<file path="src/rtl/jkff_bank_multimode.sv">
// jkff_bank_multimode: WIDTH-bit bank of flip-flops whose shared mode selects
// HOLD / D / T / JK / SR behaviour, or up/down counting built from per-bit
// toggle enables. Provides a wrap pulse for counter roll-over and a sticky
// error flag for illegal SR inputs or the reserved mode.
module jkff_bank_multimode #(
    parameter int unsigned          WIDTH   = 4,
    parameter logic [WIDTH-1:0]     RST_VAL = '0
) (
    input  logic             clk,
    input  logic             rst,
    input  logic             en,
    input  logic [2:0]       mode,
    input  logic [WIDTH-1:0] j,
    input  logic [WIDTH-1:0] k,
    input  logic             clr_err,
    output logic [WIDTH-1:0] q,
    output logic [WIDTH-1:0] qbar,
    output logic             wrap,
    output logic             err
);

    typedef enum logic [2:0] {
        MODE_HOLD = 3'd0,
        MODE_D    = 3'd1,
        MODE_T    = 3'd2,
        MODE_JK   = 3'd3,
        MODE_SR   = 3'd4,
        MODE_UP   = 3'd5,
        MODE_DOWN = 3'd6,
        MODE_RSVD = 3'd7
    } mode_t;

    logic [WIDTH-1:0] q_next;
    logic [WIDTH-1:0] up_t;
    logic [WIDTH-1:0] dn_t;
    logic [WIDTH-1:0] mask_lo;
    logic             wrap_next;
    logic             err_set;

    // Per-bit toggle enables for the counter: bit i toggles when all lower
    // bits are 1 (up) or all lower bits are 0 (down). Computed from a
    // low-bit mask per position rather than a self-referencing chain vector.
    always_comb begin
        up_t    = '0;
        dn_t    = '0;
        mask_lo = '0;
        for (int unsigned i = 0; i < WIDTH; i++) begin
            mask_lo = (WIDTH'(1) << i) - WIDTH'(1);
            up_t[i] = &(q | ~mask_lo);
            dn_t[i] = ~|(q & mask_lo);
        end
    end

    // Next-state, wrap and error detection for the selected mode.
    always_comb begin
        q_next    = q;
        wrap_next = 1'b0;
        err_set   = 1'b0;
        case (mode_t'(mode))
            MODE_HOLD: q_next = q;
            MODE_D:    q_next = j;
            MODE_T:    q_next = q ^ j;
            MODE_JK: begin
                for (int unsigned i = 0; i < WIDTH; i++) begin
                    case ({j[i], k[i]})
                        2'b01:   q_next[i] = 1'b0;
                        2'b10:   q_next[i] = 1'b1;
                        2'b11:   q_next[i] = ~q[i];
                        default: q_next[i] = q[i];
                    endcase
                end
            end
            MODE_SR: begin
                for (int unsigned i = 0; i < WIDTH; i++) begin
                    case ({j[i], k[i]})
                        2'b01:   q_next[i] = 1'b0;
                        2'b10:   q_next[i] = 1'b1;
                        2'b11:   err_set   = 1'b1;
                        default: q_next[i] = q[i];
                    endcase
                end
            end
            MODE_UP: begin
                q_next    = q ^ up_t;
                wrap_next = &q;
            end
            MODE_DOWN: begin
                q_next    = q ^ dn_t;
                wrap_next = ~|q;
            end
            MODE_RSVD: err_set = 1'b1;
        endcase
    end

    // State register: q, wrap pulse and sticky err; a new error beats clr_err.
    always_ff @(posedge clk or posedge rst) begin
        if (rst) begin
            q    <= RST_VAL;
            wrap <= 1'b0;
            err  <= 1'b0;
        end else if (en) begin
            q    <= q_next;
            wrap <= wrap_next;
            if (err_set)
                err <= 1'b1;
            else if (clr_err)
                err <= 1'b0;
        end else begin
            wrap <= 1'b0;
        end
    end

    // Complement output follows q with no register stage.
    always_comb begin
        qbar = ~q;
    end

endmodule

</file>
<file path="config.mk">
export PLATFORM = asap7
export DESIGN_NAME = jkff_bank_multimode
export DESIGN_NICKNAME = d
export VERILOG_FILES = /design/src/rtl/jkff_bank_multimode.sv
export SDC_FILE = /design/constraint.sdc
export NUM_CORES = 1
export LEC_CHECK = 0
export BUFFER_PORTS_ARGS = -buffer_cell BUFx4_ASAP7_75t_R
export CAP_MARGIN = 40
export CORE_MARGIN = 1
export CORE_UTILIZATION = 45
export CORNER = TC
export CTS_BUF_LIST = BUFx8_ASAP7_75t_R
export DETAILED_ROUTE_END_ITERATION = 7
export GPL_ROUTABILITY_DRIVEN = 0
export PLACE_DENSITY_LB_ADDON = 0.1
export SLEW_MARGIN = 10
export SYNTH_ARGS = -nofsm -noshare
export SYNTH_HDL_FRONTEND = slang
export SYNTH_SLANG_ARGS = --single-unit
</file>
<file path="constraint.sdc">
# times in ps, capacitances in fF
create_clock -name clk -period 260 [get_ports clk]
set_input_delay 26 -clock clk [delete_from_list [all_inputs] [get_ports clk]]
set_output_delay 26 -clock clk [all_outputs]
set_load 1 [all_outputs]
</file>
<file path="asap7_excerpts/config.mk">
# Excerpt of asap7/config.mk
# A value set with ?= is a default, which the design's own settings replace.
export DONT_USE_CELLS          = *x1p*_ASAP7* *xp*_ASAP7*
export DONT_USE_CELLS          += SDF* ICG*
export IO_PLACER_H             ?= M4
export IO_PLACER_V             ?= M5
export PLACE_DENSITY ?= 0.60
export MIN_ROUTING_LAYER       ?= M2
export MIN_CLK_ROUTING_LAYER   ?= M4
export MAX_ROUTING_LAYER       ?= M7
</file>
<file path="asap7_excerpts/tech.lef">
# Excerpt of asap7/lef/asap7_tech_1x_201209.lef
LAYER M1
  TYPE ROUTING ;
  DIRECTION VERTICAL ;
  PITCH 0.036 ;
  WIDTH 0.018 ;
END M1
LAYER M2
  TYPE ROUTING ;
  DIRECTION HORIZONTAL ;
  WIDTH 0.018 ;
  PITCH 0.045 0.036 ;
END M2
LAYER M3
  TYPE ROUTING ;
  DIRECTION VERTICAL ;
  PITCH 0.036 ;
  WIDTH 0.018 ;
END M3
LAYER M4
  TYPE ROUTING ;
  DIRECTION HORIZONTAL ;
  PITCH 0.048 ;
  WIDTH 0.024 ;
END M4
LAYER M5
  TYPE ROUTING ;
  DIRECTION VERTICAL ;
  PITCH 0.048 ;
  WIDTH 0.024 ;
END M5
LAYER M6
  TYPE ROUTING ;
  DIRECTION HORIZONTAL ;
  PITCH 0.064 ;
  WIDTH 0.032 ;
END M6
LAYER M7
  TYPE ROUTING ;
  DIRECTION VERTICAL ;
  PITCH 0.064 ;
  WIDTH 0.032 ;
  TYPE ROUTING ;
  DIRECTION VERTICAL ;
END M7
# Excerpt of asap7/lef/asap7sc7p5t_28_R_1x_220121a.lef
SITE asap7sc7p5t
  CLASS CORE ;
  SIZE 0.054 BY 0.270 ;
END asap7sc7p5t
</file>
<file path="asap7_excerpts/setRC.tcl">
# Excerpt of asap7/setRC.tcl
# Resistance in kohm and capacitance in fF, per um of wire. Final timing uses extracted values instead.
set_layer_rc -layer M2 -resistance 4.62311E-02 -capacitance 1.84542E-01
set_layer_rc -layer M3 -resistance 3.63251E-02 -capacitance 1.53955E-01
set_layer_rc -layer M4 -resistance 2.03083E-02 -capacitance 1.89434E-01
set_layer_rc -layer M5 -resistance 1.93005E-02 -capacitance 1.71593E-01
set_layer_rc -layer M6 -resistance 1.18619E-02 -capacitance 1.76146E-01
set_layer_rc -layer M7 -resistance 1.25311E-02 -capacitance 1.47030E-01
set_wire_rc -signal -resistance 3.23151E-02 -capacitance 1.73323E-01
set_wire_rc -clock -resistance 5.13971E-02 -capacitance 1.44549E-01
</file>
<file path="asap7_excerpts/cells.lib">
/* Parts of the Liberty data used for synthesis and timing (excerpt, values as in the source).
   Cells: for some kinds of gate, the type with the most total area after synthesis of the first
   run. It also covers part of the worst setup path after layout of the first run. Delay tables are
   given for some arcs of that path. Where several tables fit an arc's edges, the slowest sets its
   delay; tables that set no delay on this path are left out. All files have the units and
   conditions of the first. Everything else is left out. */
/* asap7/lib/NLDM/asap7sc7p5t_AO_RVT_TT_nldm_211120.lib.gz */
library (asap7sc7p5t_AO_RVT_TT_nldm_211120) {
  delay_model : table_lookup;
  capacitive_load_unit (1,ff);
  leakage_power_unit : "1pW";
  time_unit : "1ps";
  voltage_unit : "1V";
  input_threshold_pct_fall : 50;
  input_threshold_pct_rise : 50;
  nom_temperature : 25;
  nom_voltage : 0.7;
  output_threshold_pct_fall : 50;
  output_threshold_pct_rise : 50;
  slew_lower_threshold_pct_fall : 10;
  slew_lower_threshold_pct_rise : 10;
  slew_upper_threshold_pct_fall : 90;
  slew_upper_threshold_pct_rise : 90;
  operating_conditions (PVT_0P7V_25C) {
    process : 1;
    temperature : 25;
    voltage : 0.7;
  }
  lu_table_template (delay_template_7x7_x1) {
    variable_1 : input_net_transition;
    variable_2 : total_output_net_capacitance;
  }
  cell (AO21x1_ASAP7_75t_R) {
    area : 0.08748;
    leakage_power () {
      value : 121.333;
    }
    pin (Y) {
      direction : output;
      function : "(A1 * A2) + (B)";
      max_capacitance : 46.08;
    }
    pin (A1) {
      direction : input;
      capacitance : 0.556025;
    }
    pin (A2) {
      direction : input;
      capacitance : 0.57002;
    }
    pin (B) {
      direction : input;
      capacitance : 0.570737;
    }
  }
  cell (AO31x2_ASAP7_75t_R) {
    area : 0.23328;
    pin (Y) {
      direction : output;
      function : "(A1 * A2 * A3) + (B)";
      max_capacitance : 92.16;
      timing () {
        related_pin : "B";
        timing_sense : positive_unate;
        timing_type : combinational;
        when : "(A1 * A2 * !A3)";
        cell_fall (delay_template_7x7_x1) {
          index_1 ("5, 10, 20, 40, 80, 160, 320");
          index_2 ("1.44, 2.88, 5.76, 11.52, 23.04, 46.08, 92.16");
          values ( \
            "19.6971, 22.7866, 28.0769, 37.7846, 56.6536, 94.1697, 169.031", \
            "21.2355, 24.3222, 29.609, 39.3205, 58.1913, 95.6987, 170.573", \
            "24.5099, 27.5614, 32.8447, 42.5675, 61.4427, 98.947, 173.825", \
            "30.0059, 33.1622, 38.4905, 48.2849, 67.1467, 104.651, 179.539", \
            "37.2534, 40.4915, 45.8532, 55.7515, 74.934, 112.481, 187.332", \
            "46.4913, 49.9737, 55.6013, 65.536, 84.5554, 122.335, 197.378", \
            "56.9417, 60.9477, 67.0097, 77.1048, 95.9955, 133.603, 208.747" \
          );
        }
      }
    }
    pin (A1) {
      direction : input;
      capacitance : 1.10756;
    }
    pin (A2) {
      direction : input;
      capacitance : 1.03094;
    }
    pin (A3) {
      direction : input;
      capacitance : 1.02065;
    }
    pin (B) {
      direction : input;
      capacitance : 0.911775;
    }
  }
}
/* asap7/lib/NLDM/asap7sc7p5t_OA_RVT_TT_nldm_211120.lib.gz */
library (asap7sc7p5t_OA_RVT_TT_nldm_211120) {
  lu_table_template (delay_template_7x7_x1) {
    variable_1 : input_net_transition;
    variable_2 : total_output_net_capacitance;
  }
  cell (OA211x2_ASAP7_75t_R) {
    area : 0.11664;
    pin (Y) {
      direction : output;
      function : "(A1 * B * C) + (A2 * B * C)";
      max_capacitance : 92.16;
      timing () {
        related_pin : "B";
        timing_sense : positive_unate;
        timing_type : combinational;
        when : "(A1 * A2 * C)";
        cell_fall (delay_template_7x7_x1) {
          index_1 ("5, 10, 20, 40, 80, 160, 320");
          index_2 ("1.44, 2.88, 5.76, 11.52, 23.04, 46.08, 92.16");
          values ( \
            "35.09, 39.0991, 45.5272, 56.2338, 75.6081, 113.393, 188.486", \
            "36.8354, 40.8781, 47.2683, 57.9714, 77.4708, 115.231, 190.341", \
            "40.1358, 44.159, 50.5925, 61.3056, 80.8182, 118.601, 193.693", \
            "47.7278, 51.6978, 58.1822, 68.9126, 88.4301, 126.244, 201.343", \
            "61.6576, 65.7377, 72.195, 82.9658, 102.491, 140.269, 215.308", \
            "82.877, 87.5061, 94.5731, 105.796, 125.486, 163.275, 238.28", \
            "113.474, 118.779, 126.622, 138.773, 158.961, 196.839, 271.905" \
          );
        }
      }
    }
    pin (A1) {
      direction : input;
      capacitance : 0.488092;
    }
    pin (A2) {
      direction : input;
      capacitance : 0.516908;
    }
    pin (B) {
      direction : input;
      capacitance : 0.393812;
    }
    pin (C) {
      direction : input;
      capacitance : 0.404454;
    }
  }
  cell (OAI21x1_ASAP7_75t_R) {
    area : 0.11664;
    leakage_power () {
      value : 140.085;
    }
    pin (Y) {
      direction : output;
      function : "(!A1 * !A2) + (!B)";
      max_capacitance : 46.08;
    }
    pin (A1) {
      direction : input;
      capacitance : 1.1124;
    }
    pin (A2) {
      direction : input;
      capacitance : 0.952497;
    }
    pin (B) {
      direction : input;
      capacitance : 1.25069;
    }
  }
}
/* asap7/lib/NLDM/asap7sc7p5t_SEQ_RVT_TT_nldm_220123.lib */
library (asap7sc7p5t_SEQ_RVT_TT_nldm_220123) {
  lu_table_template (delay_template_7x7) {
    variable_1 : input_net_transition;
    variable_2 : total_output_net_capacitance;
  }
  cell (DFFASRHQNx1_ASAP7_75t_R) {
    area : 0.37908;
    leakage_power () {
      value : 288.555;
    }
    pin (QN) {
      direction : output;
      function : "IQN";
      max_capacitance : 46.08;
      timing () {
        related_pin : "CLK";
        timing_sense : non_unate;
        timing_type : rising_edge;
        cell_fall (delay_template_7x7) {
          index_1 ("5, 10, 20, 40, 80, 160, 320");
          index_2 ("0.72, 1.44, 2.88, 5.76, 11.52, 23.04, 46.08");
          values ( \
            "52.3163, 58.133, 67.2161, 80.6453, 102.26, 141.037, 216.121", \
            "54.0278, 59.8579, 68.9454, 82.3745, 103.994, 142.767, 217.848", \
            "57.3852, 63.2169, 72.3062, 85.7377, 107.359, 146.133, 221.215", \
            "63.0432, 68.8819, 77.9739, 91.4094, 113.046, 151.79, 226.828", \
            "71.2421, 77.1001, 86.1947, 99.6339, 121.274, 160.028, 235.072", \
            "82.509, 88.3227, 97.4044, 110.844, 132.466, 171.227, 246.26", \
            "97.6352, 103.419, 112.47, 125.896, 147.549, 186.348, 261.403" \
          );
        }
      }
    }
    pin (CLK) {
      direction : input;
      capacitance : 0.462899;
    }
    pin (D) {
      direction : input;
      capacitance : 0.561679;
    }
    pin (RESETN) {
      direction : input;
      capacitance : 0.73979;
    }
    pin (SETN) {
      direction : input;
      capacitance : 1.07945;
    }
    ff (IQN,IQNN) {
      clear : "!SETN";
      clocked_on : "CLK";
      next_state : "!D";
      preset : "!RESETN";
    }
  }
}
</file>
---- After elaboration in Yosys (flattened, before gate mapping) ----
Index checks and enable logic that the tools add are counted.
storage, ports and cells
  bits in registers ....................... 6
  bits of input ports ..................... 15
  output and inout bits ................... 10
  word-level logic and storage cells ...... 76
operators by class
  equal/unequal tests ..................... 27
  muxes and demuxes ....................... 18
  bitwise gates (word level) .............. 8
  reductions and logical operators ........ 17
operator list
  operator                                              count
  one-hot mux 4 bit (6 select lines)                    1
  AND reduction 4 bit                                   5
  equality test 2 bit (second input constant)           8
  != test 4 bit (second input constant)                 4
  equality test 3 bit (second input constant)           4
  != test 3 x 1 -> 1 bit (second input constant)        4
  one-hot mux 1 bit (2 select lines)                    6
  one-hot mux 1 bit (3 select lines)                    4
  XOR 4 bit                                             3
  equality test 2 x 1 -> 1 bit (second input constant)  4
  two-way mux 1 bit                                     7
  equality test 3 x 2 -> 1 bit (second input constant)  2
  nonzero test 6 bit                                    1
  zero test 1 bit                                       4
  inverter 1 bit                                        4
  inverter 4 bit                                        1
  AND reduction 2 bit                                   2
  OR reduction 4 bit                                    1
  equality test 3 x 1 -> 1 bit (second input constant)  1
  AND reduction 3 bit                                   1
  OR reduction 3 bit                                    1
  nonzero test 2 bit                                    1
  OR reduction 2 bit                                    1

---- Depth between registers and ports, before layout ----
Gate-level depths: netlist of the first run.
  depth in word-level cells ............... 8
  gate-level depth with buffers ........... 7
  mapped depth without buffers ............ 5

---- Worst setup path after synthesis of the first run ----
Ideal clock, no wire load.
  path kind ............................... register to register
  start ................................... register q[2]
  end ..................................... register q[3]
  stages on the path, launching flop included .. 7
  clock period less this slack ............ 241.6 ps
  setup time .............................. 8.7 ps
  setup slack ............................. 18.4 ps
  data arrival time ....................... 232.9 ps
  buffers on the path ..................... 1
  data required time ...................... 251.3 ps
  cell sequence ........................... DFFASRHQNx1 > BUFx6f > OR3x1 > AO31x2 > AND5x1 > OA211x2 > AO221x1
on the way
  longest elaborated chain between the ends .. 4
  elaborated cells on any way between the ends .. 6
  classes of those cells .................. 1 x mux; 2 x bitwise; 3 x reduce/logical
ends and longest elaborated chain
  what                                  RTL line  source
  from (decl)                           16        output logic [WIDTH-1:0] q,
  from (signal assigned)                102       q <= q_next;
  OR reduction 3 bit                    50        dn_t[i] = ~|(q & mask_lo);
  zero test 1 bit                       50
  XOR 4 bit                             88        q_next = q ^ dn_t;
  one-hot mux 4 bit (6 select lines) *  59        case (mode_t'(mode))
Every way passes the cells marked *; elsewhere a longest branch is shown, timed or not.
A chain may end at the register's enable or synchronous reset.

---- Worst setup path after layout of the first run ----
  start ................................... register q[0]
  end ..................................... register q[3]
The elaborated chain is that of the path after synthesis.

---- The excerpt's cells in the synthesized netlist of the first run ----
cells by type
  cell                           count  total area (µm²)
  DFFASRHQNx1                    6      2.274
  AO21x1                         13     1.137
  OAI21x1                        9      1.050
  OA211x2                        5      0.583
  AO31x2                         1      0.233
  types not in the excerpt (27)  103    9.550
  total                          137    14.828

---- Worst setup path after layout of the first run, arc by arc ----
Extracted parasitics: loads include the wires, and delays are computed at the effective capacitance, not at the whole load.
start of the path
  path kind ............................... register to register
  launch clock arrival .................... 40.6 ps
arc by arc
  cell         timing arc  transitions   wire delay to the input (ps)  input transition (ps)  fanout  load capacitance (fF)  arc delay (ps)  output arrival (ps)
  DFFASRHQNx1  CLK to QN   rise to fall  0.0                           9.2                    7       5.08                   78.4            119.1
  OR3x1        A to Y      fall to fall  0.7                           55.1                   2       1.75                   43.1            162.9
  AO31x2       B to Y      fall to fall  0.2                           20.1                   2       1.69                   25.0            188.1
  AND5x1       D to Y      fall to fall  0.1                           10.6                   1       0.49                   23.4            211.6
  OA211x2      B to Y      fall to fall  0.0                           7.7                    1       0.57                   33.6            245.3
  AO221x1      C to Y      fall to fall  0.0                           12.5                   1       0.62                   30.7            276.0
at the end point
  data arrival time ....................... 276.0 ps
  data required time ...................... 294.8 ps
  setup slack ............................. 18.8 ps

==> out/results.tsv, run 1 <==
stage	metric	value	unit
finish	diode count	0	
global_route	total global routing overflow	0	
timing	TNS Setup	0	ps
finish	share of layout cells above drive strength 1	35.2	%
routing	drt pass-1 iters	3	
critical_path	CP peak stage delay	78	ps
clock_tree	clock-pin slew on the worst setup and hold paths	9	ps
die	Die ar.	59.9	um2
critical_path	CP Data Required Time	295	ps
die	# IOs	25	
timing	skew final	0.502	ps
logic_synthesis	Mean Syn Cell Area	0.108	um2
clock_tree	CTS tree	built	
clock_tree	Root Buffer Master	BUFx8	
routing	vias per cell	6.53	
logic_synthesis	main combinational cell family by area after synthesis	compound AO/OA/AOI/OAI gates	
finish	final instance area	18.3	um2
logic_synthesis	Seq cells post-synth	6	
pwr	Final Power	176	uW
logic_synthesis	XOR/XNOR share of the synthesized area	3.24	%
pwr	Worst VDD drop	5.12	mV
logic_synthesis	synth unique cells	32	
global_route	vias in the first global route	1197	
finish	Finished Core Util	59.7	%
die	die extent in y	7.74	um
finish	most frequent cells in the layout	BUFx4, INVx1, AO21x1, AND3x1	
timing	# setup viols final	0	
critical_path	Arr. time, crit path	276	ps
timing	slew margin rel.	81.1	%
routing	M4 WL	32	um
critical_path	crit start category	flop	
timing	period utilization	92.8	%
clock_tree	cts bufs inserted	3	
timing	fmax	4.15	GHz
critical_path	slowest CP cell	DFFASRHQNx1	
routing	Iteration-0 DRC Markers	43	
global_route	pin count of the biggest net entering global routing	18	
timing	RSZ-0062 raised after global routing	no	
critical_path	Crit Path Category	flop to flop	
critical_path	Setup crit end kind	flop	
die	FP Rows	20	
clock_tree	Clock Tree Buf Depth	2	
place	PortBufs	24	
routing	M3 Routed Length	145	um
clock_tree	Clock Sinks	6	
routing	DRT antenna net count	0	
clock_tree	CTS resizes	0	
pwr	leakage power	13.8	nW
timing	Hold Violations, Final	0	
critical_path	critical path fanouts, max	7	
global_route	Total GRT Usage	6.57	%
timing	min Tclk post-route	241	ps
clock_tree	hold buffer count at cts	0	
finish	nets	176	
logic_synthesis	area share of fa/ha/maj cells after synthesis	0	%
routing	Routed WL	302	um
logic_synthesis	simple-gate share of the synthesized area	28.9	%
place	DP Wirelength	247	um
routing	vias	1300	
clock_tree	Skew-Pair Late Insertion Delay	41	ps
status	status	completed	
logic_synthesis	synth warn	1	
finish	commonest non-fill, non-tap cell in the layout	BUFx4	
critical_path	R2R cell count	5	
timing	tightest hold margin	2.90	ps
global_route	first-pass GRT wire length	520	um
clock_tree	postcts setup bufs	0	
critical_path	crit-path cells	OR3x1 > AO31x2 > AND5x1 > OA211x2 > AO221x1	
routing	DRC	0	
worst_hold_path	Hold/Removal Path Class	input port to asynchronous set/reset pin	
timing	Tightest Pin Transition	60.6	ps
flow_run	Max-cap violations	0	
place	dpl cell area	17.8	um2
die	Starting Density	48.4	%
finish	Syn-to-layout area delta	23.3	%
pwr	pwr dens	9620	nW/um2
logic_synthesis	Post-Synthesis Cells	137	
routing	routed length per instance	1.52	um
die	Die X-Extent	7.74	um
logic_synthesis	Post-Syn Area	14.8	um2
logic_synthesis	sequential fraction of the synthesis area	15.3	%
die	CORE AREA	30.6	um2
logic_synthesis	fraction of the mapped netlist area in compound gates	37.5	%
timing	Slew Limit Fails	0	
clock_tree	CTS HTree Levels	1	
routing	DRT M2 WL	114	um
## routing by layer
layer  vias up  share of wire, %  GRT usage (%)
M4          13                11           2.38
M5           0               3.0           1.86
M6           0                 0              0
M7           -                 0              0
M2         686                38           15.3
M3          75                48           12.5
M1         526                 -              -
## sequential cells by signal, indices dropped and copies added, names as in the netlist
signal	flops
q	4
err	1
wrap	1
## metrics by stage
stage	cells	setup WS (ps)
4_1_cts	199	19.5
5_1_grt	199	12.6
6_report	199	18.8
2_1_floorplan	142	18.4
3_3_place_gp	196	21.0
3_5_place_dp	196	20.1
## area by class of cell
class / count / area, um2
Fill cell: 154 / 12.3
Tap cell: 40 / 1.17
Clock buffer: 3 / 0.525
Sequential cell: 6 / 2.27
Multi-Input combinational cell: 97 / 10.3
Inverter: 19 / 0.875
Timing Repair Buffer: 28 / 2.86
Tie cell: 6 / 0.262
## worst max-delay path, delay by kind of cell, from the launching register on
family	cells	cell delay (ps)
flops	1	78
simple gates	2	67
compound gates	3	89
## logic make-up after synthesis
| logic type | Yosys count |
|---|---|
| xor gates and xnor gates | 3 |
| other | 1 |
| and+or+nand+nor | 46 |
| AOI/OAI and AO/OA | 48 |
| DFF | 6 |
| buffers and inverters | 33 |
## synthesized netlist by cell type
cell / count / area (um2)
AND2x2: 5 / 0.437
AND3x1: 11 / 0.962
AND4x1: 3 / 0.306
AND5x1: 1 / 0.117
AO21x1: 13 / 1.14
AO221x1: 4 / 0.583
AO22x1: 1 / 0.131
AO31x2: 1 / 0.233
AO32x1: 5 / 0.583
AOI211x1: 1 / 0.175
AOI21x1: 1 / 0.117
AOI221x1: 1 / 0.204
AOI22x1: 1 / 0.146
BUFx2: 8 / 0.583
BUFx3: 2 / 0.175
BUFx4f: 1 / 0.117
BUFx6f: 3 / 0.437
DFFASRHQNx1: 6 / 2.27
INVx1: 16 / 0.700
INVx2: 3 / 0.175
NAND2x1: 9 / 0.787
NAND2x2: 1 / 0.146
NOR2x1: 5 / 0.437
NOR3x1: 1 / 0.160
OA211x2: 5 / 0.583
OA21x2: 6 / 0.612
OAI21x1: 9 / 1.05
OR2x2: 1 / 0.0875
OR3x1: 5 / 0.437
OR4x1: 4 / 0.408
TIEHIx1: 1 / 0.0437
XOR2x2: 3 / 0.481
## path summary, 6_finish.rpt
kind	startpoint	end	slack [ps]
max	q[0]	q[3]	19
min	rst	q[2]	3
max reg2reg	q[0]	q[3]	19
min reg2reg	err	err	68
max in group asynchronous	rst	q[3]	247
min in group clk	clr_err	err	17
## power breakdown
| group | internal (mW) | leakage (nW) | switching, mW |
|---|---|---|---|
| Combinational | 0.0478 | 12.0 | 0.0428 |
| Sequential | 0.0289 | 1.03 | 0.00750 |
| Clock | 0.0388 | 0.716 | 0.0101 |
| Total | 0.116 | 13.8 | 0.0604 |
(Power assumes the default switching activity.)
==> inputs of run 2 (changes only) <==
Clock period 260 ps to 240 ps, I/O delays scaled along.
==> run 2 against run 1 <==
Total power grew 11%. Clock skew grew 0.26 ps. Maximum frequency grew 1.2%. Die area is the same. Flip-flop and latch count is the same. Critical path type unchanged.
==> out/results.tsv, run 2 (same netlist as run 1, synthesis figures left out) <==
stage	metric	value	unit
status	status	completed	
place	PortBufs	24	
finish	nets	181	
routing	DRC	0	
critical_path	Arr. time, crit path	261	ps
critical_path	R2R cell count	5	
pwr	leakage power	14.3	nW
global_route	Total GRT Usage	6.78	%
finish	register area	2.27	um2
clock_tree	Skew-Pair Late Insertion Delay	41	ps
timing	slew margin rel.	81.3	%
critical_path	Setup crit end kind	flop	
place	dpl cell area	18.2	um2
routing	routed length per instance	1.57	um
place	DP Wirelength	263	um
routing	vias	1307	
finish	Finished Core Util	61.1	%
routing	vias per cell	6.41	
die	Die X-Extent	7.74	um
routing	Iteration-0 DRC Markers	30	
critical_path	CP Data Required Time	263	ps
die	FP Rows	20	
routing	M3 Routed Length	151	um
clock_tree	Clock Sinks	6	
critical_path	flop2flop setup slack	2	ps
finish	Multi-input gate area	10.3	um2
clock_tree	CTS tree	built	
clock_tree	clock-pin slew on the worst setup and hold paths	9	ps
global_route	first-pass GRT wire length	526	um
timing	min Tclk post-route	238	ps
timing	Slew Limit Fails	0	
clock_tree	Root Buffer Master	BUFx8	
flow_run	Max-cap violations	0	
pwr	pwr dens	10500	nW/um2
clock_tree	hold buffer count at cts	0	
routing	DRT antenna net count	0	
timing	Hold Violations, Final	0	
pwr	Worst VDD drop	9.11	mV
timing	skew final	0.762	ps
global_route	pin count of the biggest net entering global routing	16	
worst_hold_path	Hold/Removal Path Class	input port to asynchronous set/reset pin	
finish	most frequent cells in the layout	BUFx4, INVx1, AO21x1, AND3x1	
routing	M4 WL	33	um
finish	Largest regs	q: 4 flops, err: 1 flops, wrap: 1 flops	
die	die extent in y	7.74	um
timing	tightest hold margin	1.22	ps
timing	Tightest Pin Transition	59.9	ps
die	# IOs	25	
clock_tree	CTS HTree Levels	1	
routing	drt pass-1 iters	2	
finish	commonest non-fill, non-tap cell in the layout	BUFx4	
finish	max reg flops	4	
timing	# setup viols final	0	
finish	Most flops, register	q	
finish	filler cell count	179	
critical_path	critical path fanouts, max	5	
finish	Syn-to-layout area delta	26.3	%
routing	DRT M2 WL	129	um
die	Starting Density	48.4	%
die	CORE AREA	30.6	um2
global_route	vias in the first global route	1189	
clock_tree	cts bufs inserted	3	
routing	Routed WL	321	um
timing	fmax	4.20	GHz
timing	RSZ-0062 raised after global routing	yes	
clock_tree	Clock Tree Buf Depth	2	
finish	final instance area	18.7	um2
die	Die ar.	59.9	um2
critical_path	crit start category	flop	
timing	period utilization	99.3	%
finish	diode count	0	
critical_path	Crit Path Category	flop to flop	
global_route	total global routing overflow	0	
finish	share of layout cells above drive strength 1	37.2	%
timing	TNS Setup	0	ps
==> run 2: what timing repair did <==
item,CTS,global route
setup buffers,0,0
setup endpoints to repair,0,1
gates resized for setup,0,0
==> run 2: final timing paths <==
path,start,endpoint
min,rst,q[2]
max reg2reg,q[1],q[3]
max in group asynchronous,rst,q[3]
min in group clk,clr_err,err
max,q[1],q[3]
min reg2reg,err,err
==> run 2: per-stage QoR <==
stage | setup slack [ps] | total power [mW] | cells
3_3_place_gp | 7.51 | 0.142 | 201
4_1_cts | 3.45 | 0.196 | 204
2_1_floorplan | 1.46 | 0.112 | 142
5_1_grt | -0.177 | 0.202 | 204
3_5_place_dp | 4.25 | 0.143 | 201
6_report | 1.72 | 0.196 | 204
==> run 2: cell type report <==
class,instances,share of cell area [%]
clock buffer,3,2.80
inverter,19,4.67
multi-input combinational,97,55.1
sequential,6,12.1
tap,40,6.23
tie,6,1.40
timing repair buffer,33,17.6
==> run 2: layer usage <==
layer / share of wire (%) / track usage [%]
M7: 0 / 0
M6: 0 / 0
M5: 1.9 / 1.79
M4: 10 / 2.24
M3: 47 / 12.7
M2: 40 / 16.3
==> run 2: where the power goes <==
group	internal [mW]	switching [mW]
clock	0.0421	0.0115
sequential	0.0314	0.00754
combinational	0.0552	0.0484
total	0.129	0.0674
==> run 2: critical path, cell delays in order (launching register included) <==
cell and delay (ps):
DFFASRHQNx1 77, OR3x1 32, AO31x2 29, AND5x1 36, OA211x2 27, AO221x1 19
